<file path="src/rtl/ecg_seq_pkg.sv">
// Shared types and defaults for the ECG window sequencer: FSM states, beat tags, memory geometry.
package ecg_seq_pkg;

  localparam int DATA_W_DEF    = 32;
  localparam int N_SAMPLES_DEF = 187;
  localparam int N_VALID_DEF   = 144;
  localparam int ADDR_W_DEF    = 8;

  typedef enum logic [1:0] {
    IDLE  = 2'd0,
    FETCH = 2'd1,
    DRAIN = 2'd2,
    DONE  = 2'd3
  } state_t;

  typedef struct packed {
    logic                  win_last;
    logic                  frame_last;
    logic [ADDR_W_DEF-1:0] win_idx;
  } beat_tag_t;

  function automatic int num_windows(input int len, input int kernel, input int stride);
    return (len - kernel) / stride + 1;
  endfunction

endpackage

</file>
<file path="src/rtl/ecg_seq_skid_buf.sv">
// Two-entry FIFO holding returned samples and their tags; zero-latency head, registered write.
// Pushes while full are dropped, pops while empty ignored; flush empties it in one cycle.
module ecg_seq_skid_buf #(
  parameter int W = 8
) (
  input  logic         clk,
  input  logic         rst,
  input  logic         flush,
  input  logic         push,
  input  logic         pop,
  input  logic [W-1:0] din,
  output logic [W-1:0] dout,
  output logic [1:0]   count,
  output logic         full,
  output logic         empty
);

  logic [W-1:0] mem [2];
  logic         wr_ptr;
  logic         rd_ptr;
  logic         do_push;
  logic         do_pop;

  assign full    = (count == 2'd2);
  assign empty   = (count == 2'd0);
  assign dout    = mem[rd_ptr];
  assign do_push = push && !full;
  assign do_pop  = pop && !empty;

  always_ff @(posedge clk or posedge rst) begin
    if (rst) begin
      mem[0] <= '0;
      mem[1] <= '0;
      wr_ptr <= 1'b0;
      rd_ptr <= 1'b0;
      count  <= 2'd0;
    end else if (flush) begin
      wr_ptr <= 1'b0;
      rd_ptr <= 1'b0;
      count  <= 2'd0;
    end else begin
      if (do_push) begin
        mem[wr_ptr] <= din;
        wr_ptr      <= ~wr_ptr;
      end
      if (do_pop) rd_ptr <= ~rd_ptr;
      count <= count + 2'(do_push) - 2'(do_pop);
    end
  end

endmodule

</file>
<file path="src/rtl/ecg_window_sequencer.sv">
// Streams overlapping KERNEL-sample windows from the sample memory; first beat 2 cycles after start,
// reads throttled so a 2-entry skid buffer absorbs stalls. ECG_SEQ_PAD_EN extends windows into padding.
module ecg_window_sequencer
  import ecg_seq_pkg::*;
#(
  parameter int DATA_W    = DATA_W_DEF,
  parameter int N_SAMPLES = N_SAMPLES_DEF,
  parameter int N_VALID   = N_VALID_DEF,
  parameter int KERNEL    = 5,
  parameter int STRIDE    = 1,
  parameter int ADDR_W    = ADDR_W_DEF
) (
  input  logic              clk,
  input  logic              rst,
  input  logic              start,
  input  logic              abort,
  output logic              busy,
  output logic              done,
  output logic              mem_rd,
  output logic [ADDR_W-1:0] mem_addr,
  input  logic [DATA_W-1:0] mem_data,
  output logic [DATA_W-1:0] out_data,
  output logic              out_valid,
  input  logic              out_ready,
  output logic              out_win_last,
  output logic              out_frame_last,
  output logic [ADDR_W-1:0] win_idx
);

`ifdef ECG_SEQ_PAD_EN
  localparam int FRAME_LEN = N_SAMPLES;
`else
  localparam int FRAME_LEN = N_VALID;
`endif
  localparam int N_WIN     = num_windows(FRAME_LEN, KERNEL, STRIDE);
  localparam int LAST_BASE = (N_WIN - 1) * STRIDE;
  localparam int BUF_W     = DATA_W + $bits(beat_tag_t);

  state_t            state;
  logic [ADDR_W-1:0] k;
  logic [ADDR_W-1:0] win_base;
  logic [ADDR_W-1:0] win_cnt;
  beat_tag_t         rd_tag;
  beat_tag_t         ret_tag;
  beat_tag_t         out_tag;
  logic              ret_vld;

  logic [BUF_W-1:0]  buf_dout;
  logic [1:0]        buf_count;
  logic              buf_full;
  logic              buf_empty;
  logic              hs;
  logic              push;
  logic              pop;
  logic [2:0]        count_next;
  logic              last_issue;
  logic              issue;

  ecg_seq_skid_buf #(.W(BUF_W)) u_skid (
    .clk   (clk),
    .rst   (rst),
    .flush (abort),
    .push  (push),
    .pop   (pop),
    .din   ({mem_data, ret_tag}),
    .dout  (buf_dout),
    .count (buf_count),
    .full  (buf_full),
    .empty (buf_empty)
  );

  // Returning data bypasses the buffer when it is empty, so the first beat needs no extra cycle.
  always_comb begin
    out_valid = 1'b0;
    out_data  = '0;
    out_tag   = '0;
    if (!buf_empty) begin
      out_valid           = 1'b1;
      {out_data, out_tag} = buf_dout;
    end else if (ret_vld) begin
      out_valid = 1'b1;
      out_data  = mem_data;
      out_tag   = ret_tag;
    end
  end

  assign out_win_last   = out_tag.win_last;
  assign out_frame_last = out_tag.frame_last;
  assign win_idx        = out_tag.win_idx;

  assign hs         = out_valid && out_ready;
  assign pop        = hs && !buf_empty;
  assign push       = ret_vld && !buf_full && !(buf_empty && out_ready);
  assign count_next = 3'(buf_count) + 3'(push) - 3'(pop);
  assign last_issue = (win_base == ADDR_W'(LAST_BASE)) && (k == ADDR_W'(KERNEL - 1));

  // A new read lands two cycles out; it must still fit beside buffered data and the read already on the bus.
  assign issue = !abort && ((state == IDLE && start) || state == FETCH)
                 && ((count_next + 3'(mem_rd)) < 3'd2);

  always_ff @(posedge clk or posedge rst) begin
    if (rst) begin
      state    <= IDLE;
      busy     <= 1'b0;
      done     <= 1'b0;
      mem_rd   <= 1'b0;
      mem_addr <= '0;
      k        <= '0;
      win_base <= '0;
      win_cnt  <= '0;
      rd_tag   <= '0;
      ret_tag  <= '0;
      ret_vld  <= 1'b0;
    end else if (abort) begin
      state    <= IDLE;
      busy     <= 1'b0;
      done     <= 1'b0;
      mem_rd   <= 1'b0;
      ret_vld  <= 1'b0;
      k        <= '0;
      win_base <= '0;
      win_cnt  <= '0;
    end else begin
      mem_rd  <= issue;
      ret_vld <= mem_rd;
      ret_tag <= rd_tag;
      if (issue) begin
        mem_addr          <= win_base + k;
        rd_tag.win_last   <= (k == ADDR_W'(KERNEL - 1));
        rd_tag.frame_last <= last_issue;
        rd_tag.win_idx    <= win_cnt;
        if (k == ADDR_W'(KERNEL - 1)) begin
          k        <= '0;
          win_base <= win_base + ADDR_W'(STRIDE);
          win_cnt  <= win_cnt + 1'b1;
        end else begin
          k <= k + 1'b1;
        end
      end
      case (state)
        IDLE: begin
          done <= 1'b0;
          if (issue) begin
            state <= last_issue ? DRAIN : FETCH;
            busy  <= 1'b1;
          end
        end
        FETCH: begin
          if (issue && last_issue) state <= DRAIN;
        end
        DRAIN: begin
          if (hs && out_frame_last) begin
            state    <= DONE;
            busy     <= 1'b0;
            done     <= 1'b1;
            k        <= '0;
            win_base <= '0;
            win_cnt  <= '0;
          end
        end
        default: begin
          state <= IDLE;
          done  <= 1'b0;
        end
      endcase
    end
  end

endmodule
</file>
<file path="config.mk">
export PLATFORM = ihp-sg13g2
export DESIGN_NAME = ecg_window_sequencer
export DESIGN_NICKNAME = d
export VERILOG_FILES = /design/src/rtl/ecg_seq_pkg.sv /design/src/rtl/ecg_seq_skid_buf.sv /design/src/rtl/ecg_window_sequencer.sv
export SDC_FILE = /design/constraint.sdc
export NUM_CORES = 1
export LEC_CHECK = 0
export BUFFER_PORTS_ARGS = -buffer_cell sg13g2_buf_2
export CORE_ASPECT_RATIO = 0.8
export CORE_UTILIZATION = 40
export DETAILED_ROUTE_END_ITERATION = 8
export PLACE_DENSITY = 0.61
export SYNTH_ARGS = -nofsm -noshare
export SYNTH_HDL_FRONTEND = slang
export SYNTH_SLANG_ARGS = --single-unit
</file>
<file path="constraint.sdc">
create_clock -name clk -period 3.7 [get_ports clk]
set_clock_uncertainty 0.05 [all_clocks]
set_input_delay 0.37 -clock clk [delete_from_list [all_inputs] [get_ports clk]]
set_output_delay 0.37 -clock clk [all_outputs]
set_load 0.1 [all_outputs]
</file>
==> results of run 1 <==
routing by layer:
layer | part of all wire [%] | global-route usage [%] | wire, um
Metal4 | 1.0 | 0 | 255
Metal2 | 51 | 16.63 | 12510
Metal3 | 48 | 11.71 | 11570
Metal5 | 0 | 0 | 0
sequential cells by signal, indices dropped and copies added (netlist names), 2 cells and up:
| register | flops |
|---|---|
| u_skid.mem | 84 |
| ret_tag | 10 |
| mem_addr | 8 |
| state | 2 |
| u_skid.count | 2 |
| k | 8 |
| rd_tag | 10 |
| win_cnt | 8 |
| win_base | 8 |
power breakdown:
part	total (uW)	internal [uW]	switching (uW)
registers	2400	2350	54.4
logic	483	187	296
clock network	1860	1290	562
total	4740	3830	913
kinds of logic after synthesis:
group,after synthesis
simple gates,200
buf+inv,74
flops,146
xor+xnor,40
mux,108
compound gates,114
per-stage QoR:
step           instance area (um2)  hold slack [ns]
2_1_floorplan                13220           0.2240
3_3_place_gp                 14000           0.2365
3_5_place_dp                 14000           0.2417
4_1_cts                      15580           0.1336
5_1_grt                      15580           0.1211
6_report                     15580           0.1610
area by class of cell:
cell class,count,area [um2],area share [%]
clock buffer,49,1504,9.653
clock inverter,14,76.20,0.4891
inverter,12,70.76,0.4541
multi-input combinational,462,5382,34.54
sequential,146,7152,45.90
timing repair buffer,170,1397,8.966
cell usage after synthesis (all sizes together):
| library cell | number |
|---|---|
| a22oi | 2 |
| nand3 | 52 |
| nor2 | 37 |
| nand2b | 5 |
| xor2 | 22 |
| nor4 | 3 |
| nand3b | 2 |
| mux2 | 108 |
| nand2 | 17 |
| dfrbpq | 146 |
| buf | 62 |
| and2 | 11 |
| nor3 | 9 |
| nor2b | 45 |
| a21oi | 52 |
| or2 | 5 |
| o21ai | 53 |
| xnor2 | 18 |
| and4 | 2 |
| a221oi | 2 |
| nand4 | 10 |
| a21o | 5 |
| and3 | 2 |
| inv | 12 |
worst reg2reg max path, delay by kind of cell (launching register included):
family	cells	stage delay [ns]
multiplexers	1	0.22
flip-flops	1	0.23
buffers and inverters	3	0.76
AO/OA/AOI/OAI	1	0.14
AND/OR/NAND/NOR	1	0.54
path summary, 6_finish.rpt:
check                           startpoint              to  slack (ns)  cells past startpoint
max                        u_skid.count[1]    out_data[16]        1.25                      8
min reg2reg                      rd_tag[8]      ret_tag[8]        0.25                      2
max reg2reg                u_skid.count[0]  u_skid.mem[68]        1.64                      6
min                           mem_data[29]  u_skid.mem[39]        0.16                      2
max in group asynchronous              rst  u_skid.mem[26]        2.35                      6
min in group asynchronous              rst     win_base[7]        0.26                      2
==> flow_metrics.env, run 1 <==
export IMPL_place_ws_ns=1.467
export IMPL_rsz0062_at_grt="false"
export IMPL_hpwl_mm=18.18
export IMPL_n_tap_cell=0
export IMPL_critPathBufInv=5
export IMPL_clock_latency_ns=0.37
export IMPL_min_period_over_period_pct=66.17
export IMPL_cp_data_required_time_ns=3.28
export IMPL_drive_above_1_share_pct=16.65
export IMPL_leakagePower_uw=1.142
export IMPL_cp_top_family="buffers and inverters"
export IMPL_drt_pass1_iterations=4
export IMPL_io_buffer_count=90
export IMPL_synth_warnings=1
export IMPL_finalNonFillerCells=853
export IMPL_drv_fanout=1
export IMPL_synth_area_per_cell_um2=19.39
export IMPL_crit_chain="nor2_1 > buf_1 > buf_1 > buf_1 > buf_1 > nand3_1 > o21ai_1 > buf_2"
export IMPL_drtIter0Drc=298
export IMPL_synth_top_area_share_pct=54.10
export IMPL_grtUsageTotal_pct=6.956
export IMPL_clock_sinks=146
export IMPL_row_count=42
export IMPL_yosysUniqueCellTypes=30
export IMPL_die_w_um=238.3
export IMPL_synth_area_top_cells="dfrbpq_1 54%, mux2_1 15%, o21ai_1 3.6%, a21oi_1 3.6%, nand3_1 3.6%"
export IMPL_tritoncts="done"
export IMPL_slew_viol_final=0
export IMPL_final_cell_mix="146 x dfrbpq_1, 108 x mux2_1, 90 x buf_2"
export IMPL_cp_max_fo=8
export IMPL_final_common_cell="dfrbpq_1"
export IMPL_synth_xor_area_share_pct=4.391
export IMPL_antenna_found_initial=0
export IMPL_synth_simple_area_share_pct=13.42
export IMPL_crit_arrival_ns=2.03
export IMPL_syn_area_mm2=0.01322
export IMPL_ys_seq_area_share_pct=54.10
export IMPL_ys_ff_latch=146
export IMPL_routed_via_density=6.334
export IMPL_slowest_delay_ns=0.26
export IMPL_fp_coreArea_mm2=0.03216
export IMPL_finalCoreUtilization_pct=48.45
export IMPL_fp_dieH_um=197.6
export IMPL_end_kind="primary output"
export IMPL_start_util_pct=41.11
export IMPL_cts_hold_buf=0
export IMPL_cts_made_buffers=49
export IMPL_synth_largest_area_cell="dfrbpq_1"
export IMPL_placed_cells=790
export IMPL_synth_comb_area_leader="multiplexers"
export IMPL_drc=0
export IMPL_power_density_mw_per_mm2=304.3
export IMPL_grt_remaining_overflow=0
export IMPL_ios=91
export IMPL_crit_type="flop to primary output"
export IMPL_cts_resized=0
export IMPL_die_area_mm2=0.04708
export IMPL_grt_pass1_vias=5848
export IMPL_violations="max-fanout violations"
export IMPL_fin_ws_ns=1.252
export IMPL_grt_max_degree=17
export IMPL_wl_mm=24.33
export IMPL_hp_class="input port to flop"
export IMPL_fmax_ghz=0.4085
export IMPL_cp_slowest_cell="nor2_1"
export IMPL_clk_transition_reported_paths_ns=0.03
export IMPL_peakVddDrop_mv=9.849
export IMPL_grt_pass1_wl_mm=39.02
export IMPL_worstSetupStartpointType="flop"
export IMPL_place_congestion=0.5053
export IMPL_power_uw=4741
export IMPL_post_cts_setup_buffers=0
export IMPL_syn_num_nets=719
export IMPL_worst_pin_slew_ns=0.6541
export IMPL_synth_compound_area_share_pct=8.069
export IMPL_clockBufferDepth=3
export IMPL_muxShareOfSynthArea_pct=14.82
export IMPL_setup_tns_ns=0
export IMPL_final_nets=878
export IMPL_syn_inst=682
export IMPL_cap_violations=0
export IMPL_syn_to_final_growth_pct=17.85
export IMPL_cts_root_buf="buf_8"
export IMPL_n_fill_cell=1811
export IMPL_antenna_cells=0
export IMPL_htreeDepth=5
export IMPL_period_needed_ns=2.448
export IMPL_crit_path_frequent_cell="buf_1"
export IMPL_hold_viol=0
export IMPL_status="finished with violations"
export IMPL_ant_nets=0
export IMPL_maxSlewHeadroom_pct=73.92
export IMPL_wl_per_cell_um=28.52
export IMPL_setup_violations=0
export IMPL_vias=5403
(Power assumes the default switching activity.)
==> run 2, diff against run 1 <==
--- a/config.mk
+++ b/config.mk
@@ -5,11 +5,12 @@
 export SDC_FILE = /design/constraint.sdc
 export NUM_CORES = 1
 export LEC_CHECK = 0
+export ABC_AREA = 1
 export BUFFER_PORTS_ARGS = -buffer_cell sg13g2_buf_2
 export CORE_ASPECT_RATIO = 0.8
 export CORE_UTILIZATION = 40
 export DETAILED_ROUTE_END_ITERATION = 8
-export PLACE_DENSITY = 0.61
+export PLACE_DENSITY = 0.64
 export SYNTH_ARGS = -nofsm -noshare
 export SYNTH_HDL_FRONTEND = slang
 export SYNTH_SLANG_ARGS = --single-unit
==> constraint.sdc (replaced) <==
create_clock -name clk -period 2.25 [get_ports clk]
set_clock_uncertainty 0.05 [all_clocks]
set_input_delay 0.225 -clock clk [delete_from_list [all_inputs] [get_ports clk]]
set_output_delay 0.225 -clock clk [all_outputs]
set_load 0.1 [all_outputs]
==> run 2 against run 1 <==
Against the previous run:
- the run still ends with max-fanout violations unresolved
- total power rose by 100%
- clock power rose by 63%
- final cell count rose by 21%
- clock-buffer cell count did not move
- register-to-register slack got worse by 1.2 ns
- first-iteration DRC count fell by 22%
- synthesized cell count rose by 23%
- critical path depth did not move
- utilization rose by 0.76 points
- non-clock buffer count rose by 13
- critical path type unchanged
- highest routed layer is now Metal5
==> flow_metrics.env, run 2 <==
export IMPL_worst_pin_slew_ns=0.3640
export IMPL_top_register="u_skid.mem"
export IMPL_fin_ws_ns=0.1849
export IMPL_top_layer="Metal5"
export IMPL_clock_sinks=146
export IMPL_largest_reg_flops=84
export IMPL_startpoint="u_skid.count[0]"
export IMPL_routed_via_density=5.764
export IMPL_cts_root_buf="buf_8"
export IMPL_hp_class="input port to flop"
export IMPL_synth_top_area_share_pct=55.49
export IMPL_drt_pass1_iterations=4
export IMPL_setup_tns_ns=0
export IMPL_slowest_delay_ns=0.24
export IMPL_final_nets=1061
export IMPL_sw_frac_of_total_pct=25.40
export IMPL_end_kind="primary output"
export IMPL_clk_transition_reported_paths_ns=0.02
export IMPL_wl_metal4_um=173
export IMPL_htreeDepth=5
export IMPL_row_count=42
export IMPL_ios=91
export IMPL_hp_start="mem_data[20]"
export IMPL_rsz0062_at_grt="false"
export IMPL_syn_inst=838
export IMPL_synth_area_per_cell_um2=15.38
export IMPL_finalCoreUtilization_pct=49.22
export IMPL_power_density_mw_per_mm2=614.9
export IMPL_placed_cells=972
export IMPL_n_tap_cell=0
export IMPL_finalNonFillerCells=1036
export IMPL_wl_mm=24.16
export IMPL_antenna_cells=0
export IMPL_hold_viol=0
export IMPL_start_util_pct=40.56
export IMPL_grt_pass1_wl_mm=38.46
export IMPL_vias=5972
export IMPL_grt_pass1_vias=6214
export IMPL_grt_remaining_overflow=0
export IMPL_syn_area_mm2=0.01289
export IMPL_syn_num_nets=875
export IMPL_wl_per_cell_um=23.32
export IMPL_violations="max-fanout violations"
export IMPL_crit_arrival_ns=1.79
export IMPL_hpwl_mm=17.98
export IMPL_peakVddDrop_mv=11.28
export IMPL_synth_most_common_cell="dfrbpq_1"
export IMPL_clock_power_share_pct=31.6
export IMPL_n_fill_cell=1852
export IMPL_power_switching_uw=2442
export IMPL_fp_dieH_um=195.6
export IMPL_power_frac_comb_pct=19.6
export IMPL_slew_viol_final=0
export IMPL_die_w_um=235.7
export IMPL_yosysUniqueCellTypes=26
export IMPL_place_ws_ns=0.3996
export IMPL_status="finished with violations"
export IMPL_seq_power_share_pct=48.7
export IMPL_grt_max_degree=17
export IMPL_cts_made_buffers=49
export IMPL_syn_to_final_growth_pct=21.34
export IMPL_setup_violations=0
export IMPL_synth_simple_area_share_pct=24.04
export IMPL_crit_path_frequent_cell="buf_1"
export IMPL_die_area_mm2=0.04609
export IMPL_cp_data_required_time_ns=1.98
export IMPL_synthTopCellsByCount="146 x dfrbpq_1, 140 x o21ai_1, 134 x nand2_1, 88 x nand2b_1, 81 x inv_1"
export IMPL_cts_resized=0
export IMPL_place_congestion=0.4622
export IMPL_drtIter0Drc=232
export IMPL_leakagePower_uw=1.104
export IMPL_min_period_over_period_pct=91.78
export IMPL_fmax_ghz=0.4842
export IMPL_ys_ff_latch=146
export IMPL_synth_warnings=1
export IMPL_cp_slowest_cell="buf_2"
export IMPL_internal_power_uw=7173
export IMPL_worstSetupStartpointType="flop"
export IMPL_drv_fanout=1
export IMPL_synth_compound_area_share_pct=12.20
export IMPL_clockBufferDepth=3
export IMPL_synth_area_top_cells="dfrbpq_1 55%, o21ai_1 9.9%, nand2_1 7.5%, nand2b_1 6.2%, nand3_1 3.7%"
export IMPL_ant_nets=0
export IMPL_synth_xor_area_share_pct=1.351
export IMPL_drt_metal2_wl_mm=12.90
export IMPL_antenna_found_initial=0
export IMPL_cp_max_fo=8
export IMPL_metal3_length_mm=11.08
export IMPL_drc=0
export IMPL_hold_slack_ns=0.02071
export IMPL_synth_flop_cell="dfrbpq_1"
export IMPL_cap_violations=0
export IMPL_tritoncts="done"
export IMPL_muxShareOfSynthArea_pct=0.4223
export IMPL_io_buffer_count=90
export IMPL_grtUsageTotal_pct=6.941
export IMPL_maxSlewHeadroom_pct=85.48
export IMPL_final_common_cell="dfrbpq_1"
export IMPL_synth_largest_area_cell="dfrbpq_1"
export IMPL_period_needed_ns=2.065
export IMPL_final_cell_mix="146 x dfrbpq_1, 140 x o21ai_1, 134 x nand2_1"
export IMPL_crit_chain="nor2_1 > inv_1 > buf_1 > buf_1 > buf_1 > nand3_1 > o21ai_1 > buf_2"
export IMPL_drive_above_1_share_pct=15.73
export IMPL_clock_latency_ns=0.37
export IMPL_synth_comb_area_leader="simple AND/OR/NAND/NOR gates"
export IMPL_r2r_start="u_skid.count[0]"
export IMPL_crit_type="flop to primary output"
export IMPL_fp_coreArea_mm2=0.03178
export IMPL_ys_seq_area_share_pct=55.49
export IMPL_reg_top3="u_skid.mem (84), rd_tag (10), ret_tag (10)"
==> run 2: cell types whose count changed in the layout (fill, tap and decap cells not counted), sizes merged, moves of 10 or more <==
cell	before	now
a21oi	52	32
nor2	37	52
inv	26	100
nand2	17	138
xnor2	18	8
buf	219	231
nand2b	5	88
nor2b	45	6
mux2	108	3
nor3	9	23
o21ai	53	140
xor2	22	4
==> run 2: path summary, 6_finish.rpt <==
| path | slack (ns) | end | cells past startpoint |
|---|---|---|---|
| worst max-delay path | 0.18 | out_data[15] | 8 |
| worst min-delay path | 0.02 | u_skid.mem[72] | 3 |
| worst max register to register | 0.47 | k[7] | 16 |
| worst min register to register | 0.23 | u_skid.mem[71] | 2 |
| max in group asynchronous | 1.42 | k[5] | 5 |
| min in group asynchronous | 0.22 | state[0] | 3 |
==> run 2: final cells by class <==
type                    count  area [um2]  share of cell area (%)
clock buffers              49        1504                   9.617
clock inverters            14       76.20                  0.4872
inverters                  86       486.3                   3.109
multi-input cells         558        4901                   31.33
flip-flops and latches    146        7152                   45.73
repair buffers            183        1520                   9.722
==> run 2: cells by family after synthesis <==
family	Yosys count
flops	146
mux	3
buf+inv	134
compound gates	173
simple gates	370
xor+xnor	12
==> run 2: power by group through the flow <==
stage                     Sequential (uW)  Clock (uW)  Combinational (uW)
after CTS                            4690        3060                1900
after floorplan                      4890           0                1260
after global placement               4700           0                1870
final                                4690        3040                1890
after detailed placement             4710           0                1890
after global routing                 4740        3190                2050
==> run 2: critical path: cells and delay by family, from the launching register on <==
family	cells	cell delay, ns
AO/OA/AOI/OAI	1	0.06
buffers and inverters	5	0.89
flip-flops	1	0.23
AND/OR/NAND/NOR	2	0.23
==> run 2: metrics by stage <==
| step | instance area, um2 | total power [uW] |
|---|---|---|
| 3_5_place_dp | 14040 | 6597 |
| 3_3_place_gp | 14040 | 6575 |
| 6_report | 15640 | 9617 |
| 4_1_cts | 15640 | 9649 |
| 2_1_floorplan | 12890 | 6146 |
| 5_1_grt | 15640 | 9978 |
==> run 2: what timing repair did <==
item                      in CTS  in global routing
hold buffers                   1                  0
setup buffers                  0                  0
hold endpoints to repair       1                  0
==> run 2: layer usage <==
layer   global-route usage, %  vias to the layer above
Metal3                  11.95                       60
Metal2                  16.16                     2691
Metal5                      0                        -
Metal1                      -                     3217
Metal4                      0                        4
==> run 3, diff against run 2 <==
--- a/config.mk
+++ b/config.mk
@@ -10,7 +10,7 @@
 export CORE_ASPECT_RATIO = 0.8
 export CORE_UTILIZATION = 40
 export DETAILED_ROUTE_END_ITERATION = 8
-export PLACE_DENSITY = 0.64
+export PLACE_DENSITY = 0.62
 export SYNTH_ARGS = -nofsm -noshare
 export SYNTH_HDL_FRONTEND = slang
 export SYNTH_SLANG_ARGS = --single-unit
==> constraint.sdc (replaced) <==
create_clock -name clk -period 2 [get_ports clk]
set_clock_uncertainty 0.05 [all_clocks]
set_input_delay 0.2 -clock clk [delete_from_list [all_inputs] [get_ports clk]]
set_output_delay 0.2 -clock clk [all_outputs]
set_load 0.1 [all_outputs]
==> run 3 against run 2 <==
Against the previous run:
- the flow still finishes with violations (max-fanout violations)
- register-to-register slack worse by 0.09 ns
- final cell count is 2.1% higher
- clock power is 13% higher
- total power is 13% higher
- clock-buffer cell count stayed put
- sequential share of layout area is 1.4 points lower
- first-iteration DRC count is 23% higher
- worst setup slack worse by 0.044 ns
==> flow_metrics.env, run 3 (synthesized netlist as in run 2, its figures left out) <==
export IMPL_cap_violations=0
export IMPL_cts_made_buffers=49
export IMPL_hp_start="mem_data[2]"
export IMPL_clockBufferDepth=3
export IMPL_setup_violations=0
export IMPL_top_register="u_skid.mem"
export IMPL_cp_data_required_time_ns=1.75
export IMPL_cts_root_buf="buf_8"
export IMPL_grt_remaining_overflow=0
export IMPL_finalNonFillerCells=1058
export IMPL_antenna_found_initial=0
export IMPL_htreeDepth=5
export IMPL_row_count=42
export IMPL_fmax_ghz=0.5379
export IMPL_hold_viol=0
export IMPL_violations="max-fanout violations"
export IMPL_drc=0
export IMPL_die_w_um=235.7
export IMPL_place_congestion=0.4570
export IMPL_hp_class="input port to flop"
export IMPL_fin_ws_ns=0.1408
export IMPL_vias=5988
export IMPL_grt_pass1_wl_mm=38.65
export IMPL_ant_nets=0
export IMPL_hold_slack_ns=0.02331
export IMPL_r2r_start="state[0]"
export IMPL_largest_reg_flops=84
export IMPL_antenna_cells=0
export IMPL_die_area_mm2=0.04609
export IMPL_ios=91
export IMPL_reg_top3="u_skid.mem (84), rd_tag (10), ret_tag (10)"
export IMPL_leakagePower_uw=1.087
export IMPL_peakVddDrop_mv=9.925
export IMPL_fp_dieH_um=195.6
export IMPL_slew_viol_final=0
export IMPL_n_tap_cell=0
export IMPL_final_cell_mix="146 x dfrbpq_1, 140 x o21ai_1, 134 x nand2_1"
export IMPL_crit_path_frequent_cell="buf_1"
export IMPL_drtIter0Drc=286
export IMPL_routed_via_density=5.660
export IMPL_power_density_mw_per_mm2=673.0
export IMPL_clock_latency_ns=0.37
export IMPL_crit_arrival_ns=1.61
export IMPL_drv_fanout=1
export IMPL_fp_coreArea_mm2=0.03178
export IMPL_slowest_delay_ns=0.22
export IMPL_tritoncts="done"
export IMPL_drt_pass1_iterations=4
export IMPL_final_common_cell="dfrbpq_1"
export IMPL_cp_max_fo=8
export IMPL_cp_slowest_cell="dfrbpq_1"
export IMPL_min_to="u_skid.mem[12]"
export IMPL_grt_max_degree=17
export IMPL_period_needed_ns=1.859
export IMPL_final_nets=1083
export IMPL_io_buffer_count=90
export IMPL_min_period_over_period_pct=92.96
export IMPL_start_util_pct=40.56
export IMPL_r2r_worst_path_cells=10
export IMPL_worstSetupStartpointType="flop"
export IMPL_setup_tns_ns=0
export IMPL_worst_pin_slew_ns=0.4666
export IMPL_status="finished with violations"
export IMPL_grt_pass1_vias=6270
export IMPL_wl_per_cell_um=22.85
export IMPL_r2r_end="win_cnt[7]"
export IMPL_clock_sinks=146
export IMPL_clk_transition_reported_paths_ns=0.02
export IMPL_hold_path_depth=3
export IMPL_critPathBufInv=3
export IMPL_syn_to_final_growth_pct=25.13
export IMPL_hpwl_mm=17.77
export IMPL_end_kind="primary output"
export IMPL_place_ws_ns=0.2970
export IMPL_cp_top_family="buffers and inverters"
export IMPL_placed_cells=970
export IMPL_grtUsageTotal_pct=6.925
export IMPL_crit_type="flop to primary output"
export IMPL_r2r_slack_ns=0.38
export IMPL_crit_chain="nor2_2 > nand2_1 > buf_1 > buf_1 > o21ai_1 > buf_4"
export IMPL_drive_above_1_share_pct=16.45
export IMPL_finalCoreUtilization_pct=50.75
export IMPL_wl_mm=24.17
export IMPL_maxSlewHeadroom_pct=81.39
run 3: area by class of cell:
type | instances | area (um2)
Multi-Input combinational cell | 558 | 4904
Timing Repair Buffer | 205 | 1998
Clock buffer | 49 | 1504
Fill cell | 1799 | 15650
Sequential cell | 146 | 7152
Clock inverter | 14 | 76.20
Inverter | 86 | 493.5
run 3: report_power, final:
part,switching (uW),internal [uW]
logic,1460,704
registers,235,5030
clock network,1040,2390
total,2730,8120
run 3: per-stage QoR:
stage / instance area (um2) / power [uW]
global route: 16130 / 11290
finish: 16130 / 10850
floorplan: 12920 / 6922
CTS: 15970 / 10870
global placement: 14050 / 7382
detailed placement: 14050 / 7400
run 3: what timing repair did:
action | 4_1_cts | 5_1_grt
resized for setup | 0 | 20
hold endpoints to repair | 39 | 7
setup buffers | 0 | 0
endpoints found under the setup margin | 0 | 33
hold buffers | 21 | 4
run 3: worst register-to-register path, delay by kind of cell (launching register included):
kind	cells	stage delay [ns]
flops	1	0.23
simple gates	10	1.23
run 3: per-layer routing:
layer	part of all wire (%)	track usage [%]	routed length (um)	vias to the layer above
Metal1	-	-	-	3262
Metal2	53	15.92	12730	2672
Metal3	46	12.08	11210	54
Metal4	0.96	0	233	0
Metal5	0	0	0	-
run 3: worst max path at each step:
stage	from	to	slack (ns)	cells past startpoint
final	u_skid.count[0]	out_win_last	0.14	6
after global routing	u_skid.count[0]	out_data[19]	-0.005	6
after CTS	u_skid.rd_ptr	win_idx[7]	0.02	7
after detailed placement	abort	win_cnt[7]	0.30	12
after global placement	abort	win_cnt[7]	0.34	12
after floorplan	u_skid.count[0]	win_base[4]	0.002	10
